**src/rtl/function_accumulator_if.sv**
```systemverilog
// function_accumulator_if
//
// Bundles the command port (processor side) and the evaluator/adder
// handshakes of function_accumulator into one interface.
//
// Optional macro: FUNCTION_ACCUMULATOR_COUNT_EN adds the 16-bit op_count output.
//
// Signals (directions seen from the accumulator, i.e. the slave modport):
//   clk_en, start, n, x, lane_en   in   command strobe, opcode, operands, lane mask
//   result, done                   out  command result and one-cycle completion pulse
//   eval_start, eval_x             out  evaluator launch pulse and latched operands
//   eval_done, eval_y              in   evaluator results valid / lane results
//   add_start, add_a, add_b        out  adder launch pulse and operands
//   add_done, add_result           in   adder result valid / sum
//   op_count                       out  lane results accumulated (macro only)
//
// The master modport is the environment: processor plus evaluator plus adder.

interface function_accumulator_if #(
  parameter int FLT_DATA_WIDTH = 32,
  parameter int LANES          = 3,
  parameter int N_WIDTH        = 2
);

  logic                            clk_en;
  logic                            start;
  logic [N_WIDTH-1:0]              n;
  logic [LANES*FLT_DATA_WIDTH-1:0] x;
  logic [LANES-1:0]                lane_en;
  logic [FLT_DATA_WIDTH-1:0]       result;
  logic                            done;

  logic                            eval_start;
  logic [LANES*FLT_DATA_WIDTH-1:0] eval_x;
  logic                            eval_done;
  logic [LANES*FLT_DATA_WIDTH-1:0] eval_y;

  logic                            add_start;
  logic [FLT_DATA_WIDTH-1:0]       add_a;
  logic [FLT_DATA_WIDTH-1:0]       add_b;
  logic                            add_done;
  logic [FLT_DATA_WIDTH-1:0]       add_result;

`ifdef FUNCTION_ACCUMULATOR_COUNT_EN
  logic [15:0]                     op_count;
`endif

  modport slave (
    input  clk_en, start, n, x, lane_en, eval_done, eval_y, add_done, add_result,
`ifdef FUNCTION_ACCUMULATOR_COUNT_EN
    output op_count,
`endif
    output result, done, eval_start, eval_x, add_start, add_a, add_b
  );

  modport master (
    output clk_en, start, n, x, lane_en, eval_done, eval_y, add_done, add_result,
`ifdef FUNCTION_ACCUMULATOR_COUNT_EN
    input  op_count,
`endif
    input  result, done, eval_start, eval_x, add_start, add_a, add_b
  );

endinterface

```
**src/rtl/function_accumulator.sv**
```systemverilog
// function_accumulator
//
// Custom-instruction front end that hands up to LANES float operands to an
// external evaluator, then folds the selected lane results into a persistent
// running sum through an external shared FP adder. Commands: CLEAR (0),
// GO (1), READ (2), NOP (3).
//
// Optional macro: FUNCTION_ACCUMULATOR_COUNT_EN adds op_count, a saturating
// count of lane results accumulated since the last CLEAR/reset.
//
// Ports:
//   clk   in  rising-edge clock
//   rst   in  synchronous, active-low reset
//   bus   function_accumulator_if.slave: command port, evaluator handshake
//         (eval_start/eval_x/eval_done/eval_y), adder handshake
//         (add_start/add_a/add_b/add_done/add_result), result/done.

module function_accumulator #(
  parameter int FLT_DATA_WIDTH = 32,
  parameter int LANES          = 3,
  parameter int IDX_WIDTH      = 2,
  parameter int N_WIDTH        = 2
) (
  input  logic                  clk,
  input  logic                  rst,
  function_accumulator_if.slave bus
);

  localparam logic [N_WIDTH-1:0] CMD_CLEAR = N_WIDTH'(0);
  localparam logic [N_WIDTH-1:0] CMD_GO    = N_WIDTH'(1);
  localparam logic [N_WIDTH-1:0] CMD_READ  = N_WIDTH'(2);

  typedef enum logic [2:0] {
    IDLE,
    EVAL,
    ACCUM,
    WAIT_ADD,
    DONE
  } state_t;

  state_t                          state;
  logic [FLT_DATA_WIDTH-1:0]       sum_q;
  logic [FLT_DATA_WIDTH-1:0]       result_q;
  logic                            done_q;
  logic                            load_result_q;
  logic                            eval_start_q;
  logic [LANES*FLT_DATA_WIDTH-1:0] eval_x_q;
  logic [LANES-1:0]                lane_en_q;
  logic [FLT_DATA_WIDTH-1:0]       lane_buf [LANES];
  logic [IDX_WIDTH-1:0]            lane_idx;
  logic [IDX_WIDTH-1:0]            cur_lane;
  logic                            add_start_q;
  logic [FLT_DATA_WIDTH-1:0]       add_a_q;
  logic [FLT_DATA_WIDTH-1:0]       add_b_q;

  logic                            start_accept;
  logic                            add_accept;
  logic                            found;
  logic [IDX_WIDTH-1:0]            sel;

  assign start_accept = (state == IDLE) && bus.start && bus.clk_en;
  assign add_accept   = (state == WAIT_ADD) && bus.add_done;

  // Lowest enabled lane at or above lane_idx. Scanning downward lets the
  // last hit win, which is the lowest index, so lanes are summed in
  // ascending order and results are reproducible.
  always_comb begin
    found = 1'b0;
    sel   = '0;
    for (int i = LANES - 1; i >= 0; i--) begin
      if (lane_en_q[i] && (IDX_WIDTH'(i) >= lane_idx)) begin
        found = 1'b1;
        sel   = IDX_WIDTH'(i);
      end
    end
  end

  // Main controller. The DONE state publishes done and result together on
  // the same edge; load_result_q remembers whether the finishing command
  // copies the sum into result (everything except NOP).
  always_ff @(posedge clk) begin
    if (!rst) begin
      state         <= IDLE;
      sum_q         <= '0;
      result_q      <= '0;
      done_q        <= 1'b0;
      load_result_q <= 1'b0;
      eval_start_q  <= 1'b0;
      eval_x_q      <= '0;
      lane_en_q     <= '0;
      lane_idx      <= '0;
      cur_lane      <= '0;
      add_start_q   <= 1'b0;
      add_a_q       <= '0;
      add_b_q       <= '0;
      for (int i = 0; i < LANES; i++) begin
        lane_buf[i] <= '0;
      end
    end else begin
      eval_start_q <= 1'b0;
      add_start_q  <= 1'b0;
      done_q       <= 1'b0;

      case (state)
        IDLE: begin
          if (start_accept) begin
            case (bus.n)
              CMD_CLEAR: begin
                sum_q         <= '0;
                load_result_q <= 1'b1;
                state         <= DONE;
              end
              CMD_READ: begin
                load_result_q <= 1'b1;
                state         <= DONE;
              end
              CMD_GO: begin
                eval_x_q      <= bus.x;
                lane_en_q     <= bus.lane_en;
                eval_start_q  <= 1'b1;
                load_result_q <= 1'b1;
                state         <= EVAL;
              end
              default: begin
                load_result_q <= 1'b0;
                state         <= DONE;
              end
            endcase
          end
        end

        EVAL: begin
          if (bus.eval_done) begin
            for (int i = 0; i < LANES; i++) begin
              lane_buf[i] <= bus.eval_y[i*FLT_DATA_WIDTH +: FLT_DATA_WIDTH];
            end
            lane_idx <= '0;
            state    <= ACCUM;
          end
        end

        ACCUM: begin
          if (found) begin
            add_a_q     <= sum_q;
            add_b_q     <= lane_buf[sel];
            add_start_q <= 1'b1;
            cur_lane    <= sel;
            state       <= WAIT_ADD;
          end else begin
            state <= DONE;
          end
        end

        WAIT_ADD: begin
          if (add_accept) begin
            sum_q    <= bus.add_result;
            lane_idx <= cur_lane + IDX_WIDTH'(1);
            state    <= ACCUM;
          end
        end

        DONE: begin
          done_q <= 1'b1;
          if (load_result_q) begin
            result_q <= sum_q;
          end
          state <= IDLE;
        end

        default: begin
          state <= IDLE;
        end
      endcase
    end
  end

  assign bus.result     = result_q;
  assign bus.done       = done_q;
  assign bus.eval_start = eval_start_q;
  assign bus.eval_x     = eval_x_q;
  assign bus.add_start  = add_start_q;
  assign bus.add_a      = add_a_q;
  assign bus.add_b      = add_b_q;

`ifdef FUNCTION_ACCUMULATOR_COUNT_EN
  logic        clear_accept;
  logic [15:0] op_count_q;

  assign clear_accept = start_accept && (bus.n == CMD_CLEAR);

  // Saturating count of lane results folded into the sum.
  always_ff @(posedge clk) begin
    if (!rst) begin
      op_count_q <= '0;
    end else if (clear_accept) begin
      op_count_q <= '0;
    end else if (add_accept && (op_count_q != 16'hFFFF)) begin
      op_count_q <= op_count_q + 16'd1;
    end
  end

  assign bus.op_count = op_count_q;
`else
  // Counter disabled: no op_count port or state.
`endif

endmodule

```
**src/flat_wrapper.sv**
```systemverilog
// flat-port wrapper written by rule: the top's interface ports become plain ports
module function_accumulator_flat 
#(
  parameter int FLT_DATA_WIDTH = 32,
  parameter int LANES          = 3,
  parameter int IDX_WIDTH      = 2,
  parameter int N_WIDTH        = 2
)
  (clk, rst, bus_clk_en, bus_start, bus_n, bus_x, bus_lane_en, bus_eval_done, bus_eval_y, bus_add_done, bus_add_result, bus_result, bus_done, bus_eval_start, bus_eval_x, bus_add_start, bus_add_a, bus_add_b);
  function_accumulator_if #(.FLT_DATA_WIDTH(FLT_DATA_WIDTH), .LANES(LANES), .N_WIDTH(N_WIDTH)) bus_i ();
  input  logic clk;
  input  logic rst;
  input wire logic [$bits(bus_i.clk_en)-1:0] bus_clk_en;
  input wire logic [$bits(bus_i.start)-1:0] bus_start;
  input wire logic [$bits(bus_i.n)-1:0] bus_n;
  input wire logic [$bits(bus_i.x)-1:0] bus_x;
  input wire logic [$bits(bus_i.lane_en)-1:0] bus_lane_en;
  input wire logic [$bits(bus_i.eval_done)-1:0] bus_eval_done;
  input wire logic [$bits(bus_i.eval_y)-1:0] bus_eval_y;
  input wire logic [$bits(bus_i.add_done)-1:0] bus_add_done;
  input wire logic [$bits(bus_i.add_result)-1:0] bus_add_result;
  output wire logic [$bits(bus_i.result)-1:0] bus_result;
  output wire logic [$bits(bus_i.done)-1:0] bus_done;
  output wire logic [$bits(bus_i.eval_start)-1:0] bus_eval_start;
  output wire logic [$bits(bus_i.eval_x)-1:0] bus_eval_x;
  output wire logic [$bits(bus_i.add_start)-1:0] bus_add_start;
  output wire logic [$bits(bus_i.add_a)-1:0] bus_add_a;
  output wire logic [$bits(bus_i.add_b)-1:0] bus_add_b;
  assign bus_i.clk_en = bus_clk_en;
  assign bus_i.start = bus_start;
  assign bus_i.n = bus_n;
  assign bus_i.x = bus_x;
  assign bus_i.lane_en = bus_lane_en;
  assign bus_i.eval_done = bus_eval_done;
  assign bus_i.eval_y = bus_eval_y;
  assign bus_i.add_done = bus_add_done;
  assign bus_i.add_result = bus_add_result;
  assign bus_result = bus_i.result;
  assign bus_done = bus_i.done;
  assign bus_eval_start = bus_i.eval_start;
  assign bus_eval_x = bus_i.eval_x;
  assign bus_add_start = bus_i.add_start;
  assign bus_add_a = bus_i.add_a;
  assign bus_add_b = bus_i.add_b;
  function_accumulator #(.FLT_DATA_WIDTH(FLT_DATA_WIDTH), .LANES(LANES), .IDX_WIDTH(IDX_WIDTH), .N_WIDTH(N_WIDTH)) u_core (.clk(clk), .rst(rst), .bus(bus_i));
endmodule
```
**config.mk**
```make
export PLATFORM = asap7
export DESIGN_NAME = function_accumulator_flat
export DESIGN_NICKNAME = d
export VERILOG_FILES = /design/src/rtl/function_accumulator_if.sv /design/src/rtl/function_accumulator.sv /design/src/flat_wrapper.sv
export SDC_FILE = /design/constraint.sdc
export NUM_CORES = 1
export LEC_CHECK = 0
export ABC_CLOCK_PERIOD_IN_PS = 285
export BUFFER_PORTS_ARGS = -buffer_cell BUFx2_ASAP7_75t_R
export CORE_ASPECT_RATIO = 1.2
export CORE_MARGIN = 1.5
export CORE_UTILIZATION = 49
export CORNER = TC
export CTS_CLUSTER_DIAMETER = 8
export DETAILED_ROUTE_END_ITERATION = 7
export GPL_ROUTABILITY_DRIVEN = 1
export PLACE_DENSITY = 0.84
export SYNTH_ARGS = -nofsm -noshare
export SYNTH_HDL_FRONTEND = slang
export SYNTH_SLANG_ARGS = --single-unit
export TNS_END_PERCENT = 30
```
**constraint.sdc**
```tcl
# times in ps, capacitances in fF
create_clock -name clk -period 285 [get_ports clk]
set_clock_uncertainty 15 [all_clocks]
set_input_delay 57 -clock clk [delete_from_list [all_inputs] [get_ports clk]]
set_output_delay 57 -clock clk [all_outputs]
set_load 2 [all_outputs]
```
Yosys cells after proc, flatten, opt, wreduce, memory -nomap -nowiden
Memories as Yosys holds them, arrays and structs flattened. A register that Yosys moved wholly into a read port is not among the register bits.
Index checks and enable logic that the tools add are counted.
{"block": "word_totals", "output_inout_bits": 195, "ram_bits": 96, "n_memories": 1, "elab_cells": 82, "reg_bits": 206, "inputBits": 235}
{"block": "op_classes", "n_reduce_logical": 21, "magnitude_cmp": 3, "muxes": 31, "n_bitwise": 3, "n_eq_ne": 10, "addsub": 1}
{"memory": "u_core.lane_buf", "depth": 3, "width": 32, "read_ports": 1, "rd_clocked_by_memory_dff": 1, "write_ports": 3, "line_no": "function_accumulator.sv:49", "source": "logic [FLT_DATA_WIDTH-1:0] lane_buf [LANES];"}
{"cell": "$mux W32", "count": 6}
{"cell": "$pmux W32 S2", "count": 1}
{"cell": "$mux W3", "count": 5}
{"cell": "$mux W1", "count": 12}
{"cell": "$pmux W3 S4", "count": 1}
{"cell": "$reduce_and A3 Y1", "count": 4}
{"cell": "$mux W2", "count": 5}
{"cell": "$reduce_and A2 Y1", "count": 4}
{"cell": "$eq A3 B2 Y1 const B", "count": 2}
{"cell": "$logic_and A1 B1 Y1", "count": 6}
{"cell": "$ge A1 B2 Y1 const A", "count": 2}
{"cell": "$ne A2 B1 Y1 const B", "count": 2}
{"cell": "$ne A2 B2 Y1 const B", "count": 2}
{"cell": "$pmux W2 S2", "count": 1}
{"cell": "$reduce_and A4 Y1", "count": 1}
{"cell": "$reduce_bool A2 Y1", "count": 2}
{"cell": "$eq A3 B1 Y1 const B", "count": 1}
{"cell": "$eq A3 B3 Y1 const B", "count": 1}
{"cell": "$logic_not A3 Y1", "count": 1}
{"cell": "$or A1 B1 Y1", "count": 3}
{"cell": "$reduce_or A3 Y1", "count": 1}
{"cell": "$add A2 B1 Y2 const B", "count": 1}
{"cell": "$eq A2 B1 Y1 const B", "count": 1}
{"cell": "$eq A2 B2 Y1 const B", "count": 1}
{"cell": "3 further kinds", "count": 3}

Longest topological paths before layout
Gate-level depths: netlist of run 1.
{"block": "logic_depth", "word_depth": 7, "depth_mapped": 8, "ltp_nobuf": 5}

Worst setup path after synthesis of run 1
Ideal clock, no wire load.
{"block": "synth_path", "kind": "reg2reg", "start": "register u_core.state[1]", "end": "memory u_core.lane_buf[2][30]", "period_less_slack_ps": 283.4, "setup_slack_ps": 1.6, "t_arrival_ps": 248.3, "required_time_ps": 249.9, "setup_time_ps": 20.1, "path_stages_with_launch": 9, "path_buffers": 4, "path_cell_list": "DFFHQNx1 -> BUFx3 -> NAND2x1 -> OR3x1 -> BUFx2 -> BUFx3 -> BUFx3 -> NAND2x1 -> OA211x2"}
{"item": "start, declared", "line_no": "function_accumulator.sv:41", "source": "state_t state;"}
{"item": "start signal, assigned", "line_no": "function_accumulator.sv:83", "source": "state <= IDLE;"}
{"item": "start signal, assigned", "line_no": "function_accumulator.sv:111", "source": "state <= DONE;"}
{"item": "start signal, assigned", "line_no": "function_accumulator.sv:115", "source": "state <= DONE;"}
{"item": "end, declared", "line_no": "function_accumulator.sv:49"}

==> out/qor.yml, run 1 <==
status: "complete, but fails checks"
violations: "negative setup slack"
wl_m2_um: 1920
gp_congestion: 0.570
path_buf_inv: 3
syn_avg_cell_area_um2: 0.133
dieArea_um2: 544
cts_made_buffers: 18
clock_latency_ps: 90
power_density_nw_per_um2: 14100
ys_seq_area_share_pct: 48.2
critPathArrivalTime_ps: 360
cpPeakStageDelay_ps: 73
cpLargestDelayFamily: "buffers and inverters"
r2r_slack_ps: -16
totalWireLength_um: 5980
most-common-layout-cells: "824 x BUFx2, 332 x DFFHQNx1, 300 x OA211x2"
regArea_um2: 97.4
drive_gt1_share_pct: 63.8
ir_drop_v: 0.00773
wl_per_cell_um: 2.38
cts_root_buf: "BUFx8"
fin_crit_sh_pct: 106
cts_max_level: 1
fin_nets: 2573
max_freq_mhz: 3320
synth_cells: 1525
hp-class: "input pin to flop"
pwr-share-seq_pct: 46.0
syn_to_final_growth_pct: 37.4
fp.coreArea_um2: 405
start_util_pct: 49.9
antenna_left: 0
dp_hpwl_um: 3600
slew-limit-headroom_pct: 74.7
track_usage_pct: 11.7
max_cap_violations: 0
route.vias.total: 17764
final_common_cell: "BUFx2"
setup_viol: 168
required_ps: 344
setup_ws_ps: -15.9
multi_input_area_um2: 84.2
p_switching_mw: 1.11
synth_seq_cells: 334
die_x_um: 21.5
grt_max_degree: 68
cpMaxStageDelayCell: "DFFHQNx2"
switching_share_pct: 28.2
setup_tns_ps: -830
synthesis.area_um2: 202
drtIter0Drc: 407
post-route-min-period_ps: 301
avgViaCountPerCell: 7.07
slew_violations: 0
grt_setup_unrepaired: "true"
clock_path_buffers: 3
drc: 0
synth_nets: 1760
power_leakage_nw: 304
finalHoldViolCount: 0
cts.sinks: 334
first_global_vias: 16032
num_rows: 81
yosys_warnings: 2
p_total_mw: 3.93
path_max_fanout: 26
cts.clk_slew.worst_paths_ps: 20
synth-main-ff-cell: "DFFHQNx1"
firstDrtPassIters: 4
grt_overflow: 0
p_int_mw: 2.82
netlist-cell-type-count: 26
async_flop_share_pct: 0
cts_tree: "built"
n_fill_cell: 1416
path_class: "flop to flop"
dieHeight_um: 25.2
portBuffers: 429
p_comb_share_pct: 29.4
wl_m3_um: 2920
wl_m4_um: 842
antenna_cells: 0
clkPwrFrac_pct: 24.6
crit_path_end_kind: "flop"
start_kind: "flop"
path_cells: "BUFx3 > OR3x1 > BUFx10 > BUFx6f > NAND2x1 > OA211x2"
tightestPinTransition_ps: 80.8
io_pins: 430
dp_slack_ps: -8.83
grt_first_pass_wirelength_um: 8440
## synth_stat cells, drive strengths merged (2+ instances only)
cell type,instances,share of area [%]
DFFHQN,334,48
OA211,300,17
INV,241,5.2
NAND2,199,8.6
BUF,125,5.0
OR2,100,4.3
OA21,99,5.0
AND2,39,1.7
OAI21,34,2.0
NOR2,33,1.4
AND4,6,0.31
AND3,3,0.13
AO21,2,0.087
OR3,2,0.087
## worst reg2reg max path, stage delays in order, from the launching register on
cell and delay (ps):
DFFHQNx2 73, BUFx3 29, OR3x1 33, BUFx10 30
BUFx6f 48, NAND2x1 30, OA211x2 29
## per-layer routing
metal	GRT usage [%]	vias to the layer above	share of wire, %
M1	-	6612	-
M3	24.6	1656	49
M2	25.4	9204	32
M4	3.68	290	14
M7	0	-	0
M5	3.18	2	4.9
M6	0	0	0.033
## kinds of logic (layout without fill, tap and decap cells)
family	count (synthesis)	after routing	synth area share, %
buf+inv	366	1191	10.2
xor+xnor	1	1	0.0793
compound gates	439	439	24.6
flops	334	334	48.2
simple gates	385	385	16.9
## layout make-up
type / instances / area share [%]
Clock buffer: 28 / 2.38
Clock inverter: 4 / 0.226
Sequential cell: 334 / 35.1
Timing Repair Buffer: 918 / 26.5
Inverter: 241 / 3.80
Multi-Input combinational cell: 825 / 30.3
Tap cell: 162 / 1.70
## per-stage QoR
stage	hold WS, ps	instance area (um2)	instances	util [%]
global route	-0.970	278	2512	68.6
finish	2.06	278	2512	68.6
CTS	0.00346	270	2447	66.6
detailed placement	55.9	237	2065	58.5
global placement	55.1	237	2065	58.5
floorplan	52.8	202	1525	-
## power by group through the flow
stage | Combinational (mW) | Sequential [mW] | Clock [mW]
after global placement | 0.942 | 1.85 | 0
after CTS | 1.05 | 1.80 | 0.966
after global routing | 1.20 | 1.81 | 1.00
after floorplan | 0.747 | 1.84 | 0
final | 1.16 | 1.81 | 0.967
after detailed placement | 0.951 | 1.85 | 0
## sequential cells by signal, summed over array words and instances, names as in the netlist
| signal | flops |
|---|---|
| u_core.bus.add_a | 32 |
| u_core.bus.add_b | 32 |
| u_core.bus.add_start | 1 |
| u_core.bus.done | 1 |
| u_core.bus.eval_start | 1 |
| u_core.bus.eval_x | 96 |
| u_core.bus.result | 32 |
| u_core.cur_lane | 2 |
| u_core.lane_buf | 96 |
| u_core.lane_en_q | 3 |
| u_core.lane_idx | 2 |
| u_core.load_result_q | 1 |
| u_core.state | 3 |
| u_core.sum_q | 32 |
## worst paths after layout
path	start	to	cells past startpoint
max	u_core.state[0]	u_core.lane_buf[0][12]	6
min reg2reg	u_core.lane_idx[1]	u_core.lane_idx[1]	2
min	bus_lane_en[1]	u_core.lane_en_q[1]	3
max reg2reg	u_core.state[0]	u_core.lane_buf[0][12]	6
## timing repair
action	CTS	global route
pin swaps	0	25
gates cloned	0	10
setup buffers	4	11
hold buffers	346	44
resized for setup	5	54
setup endpoints to repair	115	205
endpoints found under the hold margin	227	44
Note: power is estimated with default switching activity, not from simulation.
==> run 2, diff against run 1 <==
- CORE_UTILIZATION: 49 -> 50
- CTS_BUF_LIST: default -> BUFx2_ASAP7_75t_R
- PLACE_DENSITY: 0.84 -> 0.85
- SKIP_LAST_GASP: default -> 1
==> run 2 against run 1 <==
Against the previous run: total power up 1.9%; clock-buffer cell count up 57; routed wire length up 36%; non-clock buffer count up 495; the run still ends with negative setup slack unresolved; final area up 13%; via count up 22%; largest cell class is now buffers; utilization up 10 points; maximum frequency down 1.4%; global-route usage up 1.3 points.
==> out/qor.yml, run 2 (synthesized netlist as in run 1, its figures left out) <==
status: "complete, but fails checks"
violations: "negative setup slack"
cts.sinks: 334
portBuffers: 429
power_leakage_nw: 341
drtIter0Drc: 537
crit_path_frequent_cell: "BUFx3"
fin_nets: 3104
clock_latency_ps: 116
num_rows: 81
route.vias.total: 21755
grt_max_degree: 60
most-common-layout-cells: "1347 x BUFx2, 333 x DFFHQNx1, 300 x OA211x2"
whs_ps: 8.58
r2r_end: "u_core.sum_q[0]"
finalHoldViolCount: 0
die_x_um: 21.4
dp_hpwl_um: 3590
post-route-min-period_ps: 305
clock_path_buffers: 3
dpl_cell_area_um2: 236
grt_first_pass_wirelength_um: 9070
antenna_left: 0
wl_per_cell_um: 2.64
min_from: "bus_x[75]"
grt_setup_unrepaired: "true"
setup_tns_ps: -2258
grt_overflow: 0
crit_path_end_kind: "flop"
required_ps: 372
dieHeight_um: 25.0
syn_to_final_growth_pct: 55.8
cts_tree: "built"
totalWireLength_um: 8130
reg2reg_depth: 7
slew_violations: 0
r2r_slack_ps: -20
dp_slack_ps: -9.28
setup_viol: 287
start_kind: "flop"
r2r_start: "u_core.state[2]"
max_cap_violations: 0
antenna_cells: 0
first_global_vias: 16835
hp-class: "input pin to flop"
fin_crit_sh_pct: 107
final_common_cell: "BUFx2"
cpMaxStageDelayCell: "DFFHQNx2"
max_freq_mhz: 3280
cts_root_buf: "BUFx2"
ir_drop_v: 0.00546
fp.coreArea_um2: 400
start_util_pct: 50.5
firstDrtPassIters: 4
io_pins: 430
path_class: "flop to flop"
gp_congestion: 0.577
drive_gt1_share_pct: 71.1
path_cells: "BUFx3 > BUFx3 > AND4x2 > AO21x2 > BUFx2 > NOR2x1 > OA21x2"
drc: 0
cts.clk_slew.worst_paths_ps: 29
postLayoutCellArea_um2: 315
dieArea_um2: 534
setup_ws_ps: -20.1
path_max_fanout: 5
cts_made_buffers: 54
min_to: "u_core.bus.eval_x[75]"
track_usage_pct: 13.0
critPathArrivalTime_ps: 392
cpPeakStageDelay_ps: 73
slew-limit-headroom_pct: 74.7
cts_max_level: 2
power_density_nw_per_um2: 12700
tightestPinTransition_ps: 81.0
n_fill_cell: 1116
avgViaCountPerCell: 7.07
min_path_cells: 5
run 2: worst max-delay path: cells and delay by family (launching register included):
kind / cells / cell delay, ps
DFF: 1 / 73
buffers and inverters: 3 / 82
AOI/OAI and AO/OA: 2 / 60
and+or+nand+nor: 2 / 59
run 2: per-layer routing:
metal | routed length, um | part of all wire, % | GRT usage (%) | vias to the layer above
M2 | 2310 | 28 | 26.7 | 11117
M5 | 497 | 6.1 | 3.99 | 2
M6 | 2 | 0.025 | 0 | 0
M4 | 1210 | 15 | 4.63 | 434
M1 | - | - | - | 7706
M7 | 0 | 0 | 0 | -
M3 | 4110 | 51 | 28.0 | 2496
run 2: what timing repair did:
| item | 4_1_cts | 5_1_grt |
|---|---|---|
| setup buffers | 4 | 33 |
| hold buffers | 433 | 439 |
| setup endpoints to repair | 252 | 471 |
| pin swaps | 1 | 4 |
| endpoints found under the hold margin | 232 | 227 |
| gates resized for setup | 9 | 84 |
| gates cloned | 1 | 9 |
run 2: stage by stage:
stage / power [mW] / cells / utilization, %
global route: 4.07 / 3075 / 78.7
detailed placement: 2.81 / 2056 / 59.0
floorplan: 2.59 / 1525 / -
global placement: 2.79 / 2056 / 59.0
finish: 4.00 / 3075 / 78.7
CTS: 3.68 / 2594 / 69.0
run 2: worst max path at each step:
stage | from | to | slack, ps | cells past startpoint
6_report | u_core.state[2] | u_core.sum_q[0] | -20 | 7
5_1_grt | u_core.bus.eval_x[95] | bus_eval_x[95] | -27 | 2
4_1_cts | u_core.state[1] | u_core.bus.add_b[9] | -9 | 8
3_5_place_dp | u_core.state[2] | u_core.bus.add_b[16] | -9 | 7
3_3_place_gp | u_core.state[2] | u_core.bus.add_b[20] | -5 | 8
2_1_floorplan | u_core.state[1] | u_core.lane_buf[2][30] | 2 | 8
run 2: power breakdown:
| part | total (mW) | switching, mW | internal, mW |
|---|---|---|---|
| clock network | 0.864 | 0.555 | 0.309 |
| registers | 1.81 | 0.123 | 1.69 |
| logic | 1.33 | 0.595 | 0.737 |
| total | 4.00 | 1.27 | 2.73 |
run 2: final cells by class:
cell class	count	area, um2	share of cell area (%)
clock buffers	85	6.20	1.97
clock inverters	15	0.962	0.306
inverters	241	10.7	3.39
multi-input cells	825	84.4	26.8
flip-flops and latches	334	97.4	30.9
well taps	162	4.72	1.50
repair buffers	1413	111	35.1
==> run 3, diff against run 2 <==
--- a/config.mk
+++ b/config.mk
@@ -21,3 +21,2 @@
 export SYNTH_HDL_FRONTEND = slang
 export SYNTH_SLANG_ARGS = --single-unit
-export TNS_END_PERCENT = 30
==> constraint.sdc (replaced) <==
# times in ps, capacitances in fF
create_clock -name clk -period 285 [get_ports clk]
set_clock_uncertainty 15 [all_clocks]
set_input_delay 28.5 -clock clk [delete_from_list [all_inputs] [get_ports clk]]
set_output_delay 28.5 -clock clk [all_outputs]
set_load 2 [all_outputs]
==> run 3 against run 2 <==
Against the previous run: the flow finishes with violations (negative hold slack, negative setup slack); hold slack worse by 43 ps; clock-buffer cell count is 10 lower; flip-flop and latch count stayed put; final cell count is 2.1% higher; via count is 3.9% higher; first-iteration DRC count is 1.3% lower; routed wire length is 5.4% higher; die area stayed put; combinational power is 5% higher; critical path type unchanged; largest cell class unchanged; largest power group unchanged.
==> out/qor.yml, run 3 (synthesized netlist as in run 1, its figures left out) <==
required_ps: 361
track_usage_pct: 12.9
path_max_fanout: 10
drtIter0Drc: 530
portBuffers: 429
start_kind: "flop"
final-instance-count-excl-fill: 3140
cts_root_buf: "BUFx2"
most-common-layout-cells: "1458 x BUFx2, 334 x DFFHQNx1, 300 x OA211x2"
critPathArrivalTime_ps: 389
max_cap_violations: 0
power_density_nw_per_um2: 12400
postLayoutCoreUtil_pct: 80.7
antenna_left: 0
setup_ws_ps: -27.9
fin_crit_sh_pct: 110
num_rows: 81
gp_congestion: 0.586
antenna_cells: 0
max_freq_mhz: 3200
route.vias.total: 22609
wl_per_cell_um: 2.73
cts_made_buffers: 55
drive_gt1_share_pct: 72.1
wl_m2_um: 2370
die_x_um: 21.4
fp.coreArea_um2: 400
status: "complete, but fails checks"
whs_ps: -34.2
slew_violations: 0
dpl_cell_area_um2: 236
finalHoldViolCount: 95
r2r_end: "u_core.lane_buf[2][25]"
dp_cells: 2054
grt_overflow: 0
first_global_vias: 16869
dieHeight_um: 25.0
cts.sinks: 334
ir_drop_v: 0.00494
io_pins: 430
start_util_pct: 50.5
grt_first_pass_wirelength_um: 8980
totalWireLength_um: 8560
fin_nets: 3186
min_to: "u_core.lane_buf[1][9]"
grt_setup_unrepaired: "true"
final_common_cell: "BUFx2"
violations: "negative hold slack, negative setup slack"
post-route-min-period_ps: 313
power_leakage_nw: 353
r2r_slack_ps: -28
setup_viol: 301
avgViaCountPerCell: 7.20
clock_path_buffers: 3
path_class: "flop to flop"
n_fill_cell: 1084
wl_m4_um: 1330
dieArea_um2: 534
syn_to_final_growth_pct: 59.8
min_from: "bus_eval_y[41]"
clock_latency_ps: 116
reg2reg_depth: 8
p_total_mw: 4.02
cts.clk_slew.worst_paths_ps: 31
postLayoutCellArea_um2: 323
hp-class: "input pin to flop"
drc: 0
firstDrtPassIters: 4
min_path_cells: 4
r2r_start: "u_core.state[1]"
grt_max_degree: 65
slew-limit-headroom_pct: 53.9
dp_hpwl_um: 3570
cts_max_level: 2
cts_tree: "built"
crit_path_end_kind: "flop"
tightestPinTransition_ps: 148
wl_m3_um: 4280
run 3: cell count changes in the layout (fill, tap and decap cells not counted), moves of 3 or more:
cell,delta
BUFx2,+111
BUFx3,-51
NOR2x1,-13
NOR2x2,+13
INVx2,-12
AND2x2,-11
AND2x4,+11
BUFx12f,+7
INVx1,+7
NAND2x1,-6
NAND2x2,+6
BUFx4f,+4
BUFx16f,+3
BUFx4,-3
run 3: final cells by class:
type	instances	area [um2]	area share [%]
clock inverters	9	0.642	0.199
inverters	241	10.6	3.28
clock buffers	75	5.47	1.69
flip-flops and latches	334	97.4	30.1
repair buffers	1494	118	36.6
multi-input cells	825	86.1	26.7
well taps	162	4.72	1.46
run 3: worst max-delay path, cell delays in order (launching register included):
cell      delay, ps
DFFHQNx1         64
BUFx6f           27
NAND2x1          15
OR3x1            33
BUFx10           27
BUFx6f           23
BUFx6f           31
NAND2x1          12
OA211x2          28
run 3: stage by stage:
step / setup TNS (ps) / hold WS [ps] / worst slack (ps)
6_report: -3942 / -34.2 / -27.9
5_1_grt: -4419 / -44.6 / -26.7
4_1_cts: -206 / -63.7 / -4.88
3_5_place_dp: 0 / 49.3 / 2.67
3_3_place_gp: 0 / 49.2 / 6.11
2_1_floorplan: 0 / 32.9 / 1.59
run 3: per-layer routing:
layer	part of all wire, %	GRT usage, %	vias to the layer above
M5	6.5	4.48	14
M1	-	-	7853
M7	0.20	0	-
M6	0.058	0	6
M3	50	27.4	2799
M4	16	4.36	493
M2	28	26.5	11444
run 3: repair_timing:
action | CTS | global route
gates cloned | 3 | 19
pin swaps | 7 | 18
gates resized for setup | 21 | 87
hold buffers | 431 | 524
endpoints found under the hold margin | 252 | 252
setup buffers | 3 | 23
setup endpoints to repair | 115 | 276
run 3: how the worst max path moves through the flow:
stage | from | slack [ps] | depth (start not counted) | to
global route | u_core.lane_en_q[1] | -27 | 8 | u_core.bus.add_b[13]
global placement | u_core.state[2] | 6 | 6 | u_core.bus.add_a[16]
CTS | u_core.state[1] | -5 | 8 | u_core.bus.add_b[19]
finish | u_core.state[1] | -28 | 8 | u_core.lane_buf[2][25]
detailed placement | u_core.state[2] | 3 | 6 | u_core.bus.add_a[31]
floorplan | u_core.state[1] | 2 | 8 | u_core.lane_buf[2][30]
run 3: power breakdown:
group | internal, mW | total, mW | leakage, nW | switching, mW
clock network | 0.272 | 0.812 | 5.78 | 0.539
registers | 1.69 | 1.81 | 73.5 | 0.122
logic | 0.776 | 1.40 | 273 | 0.623
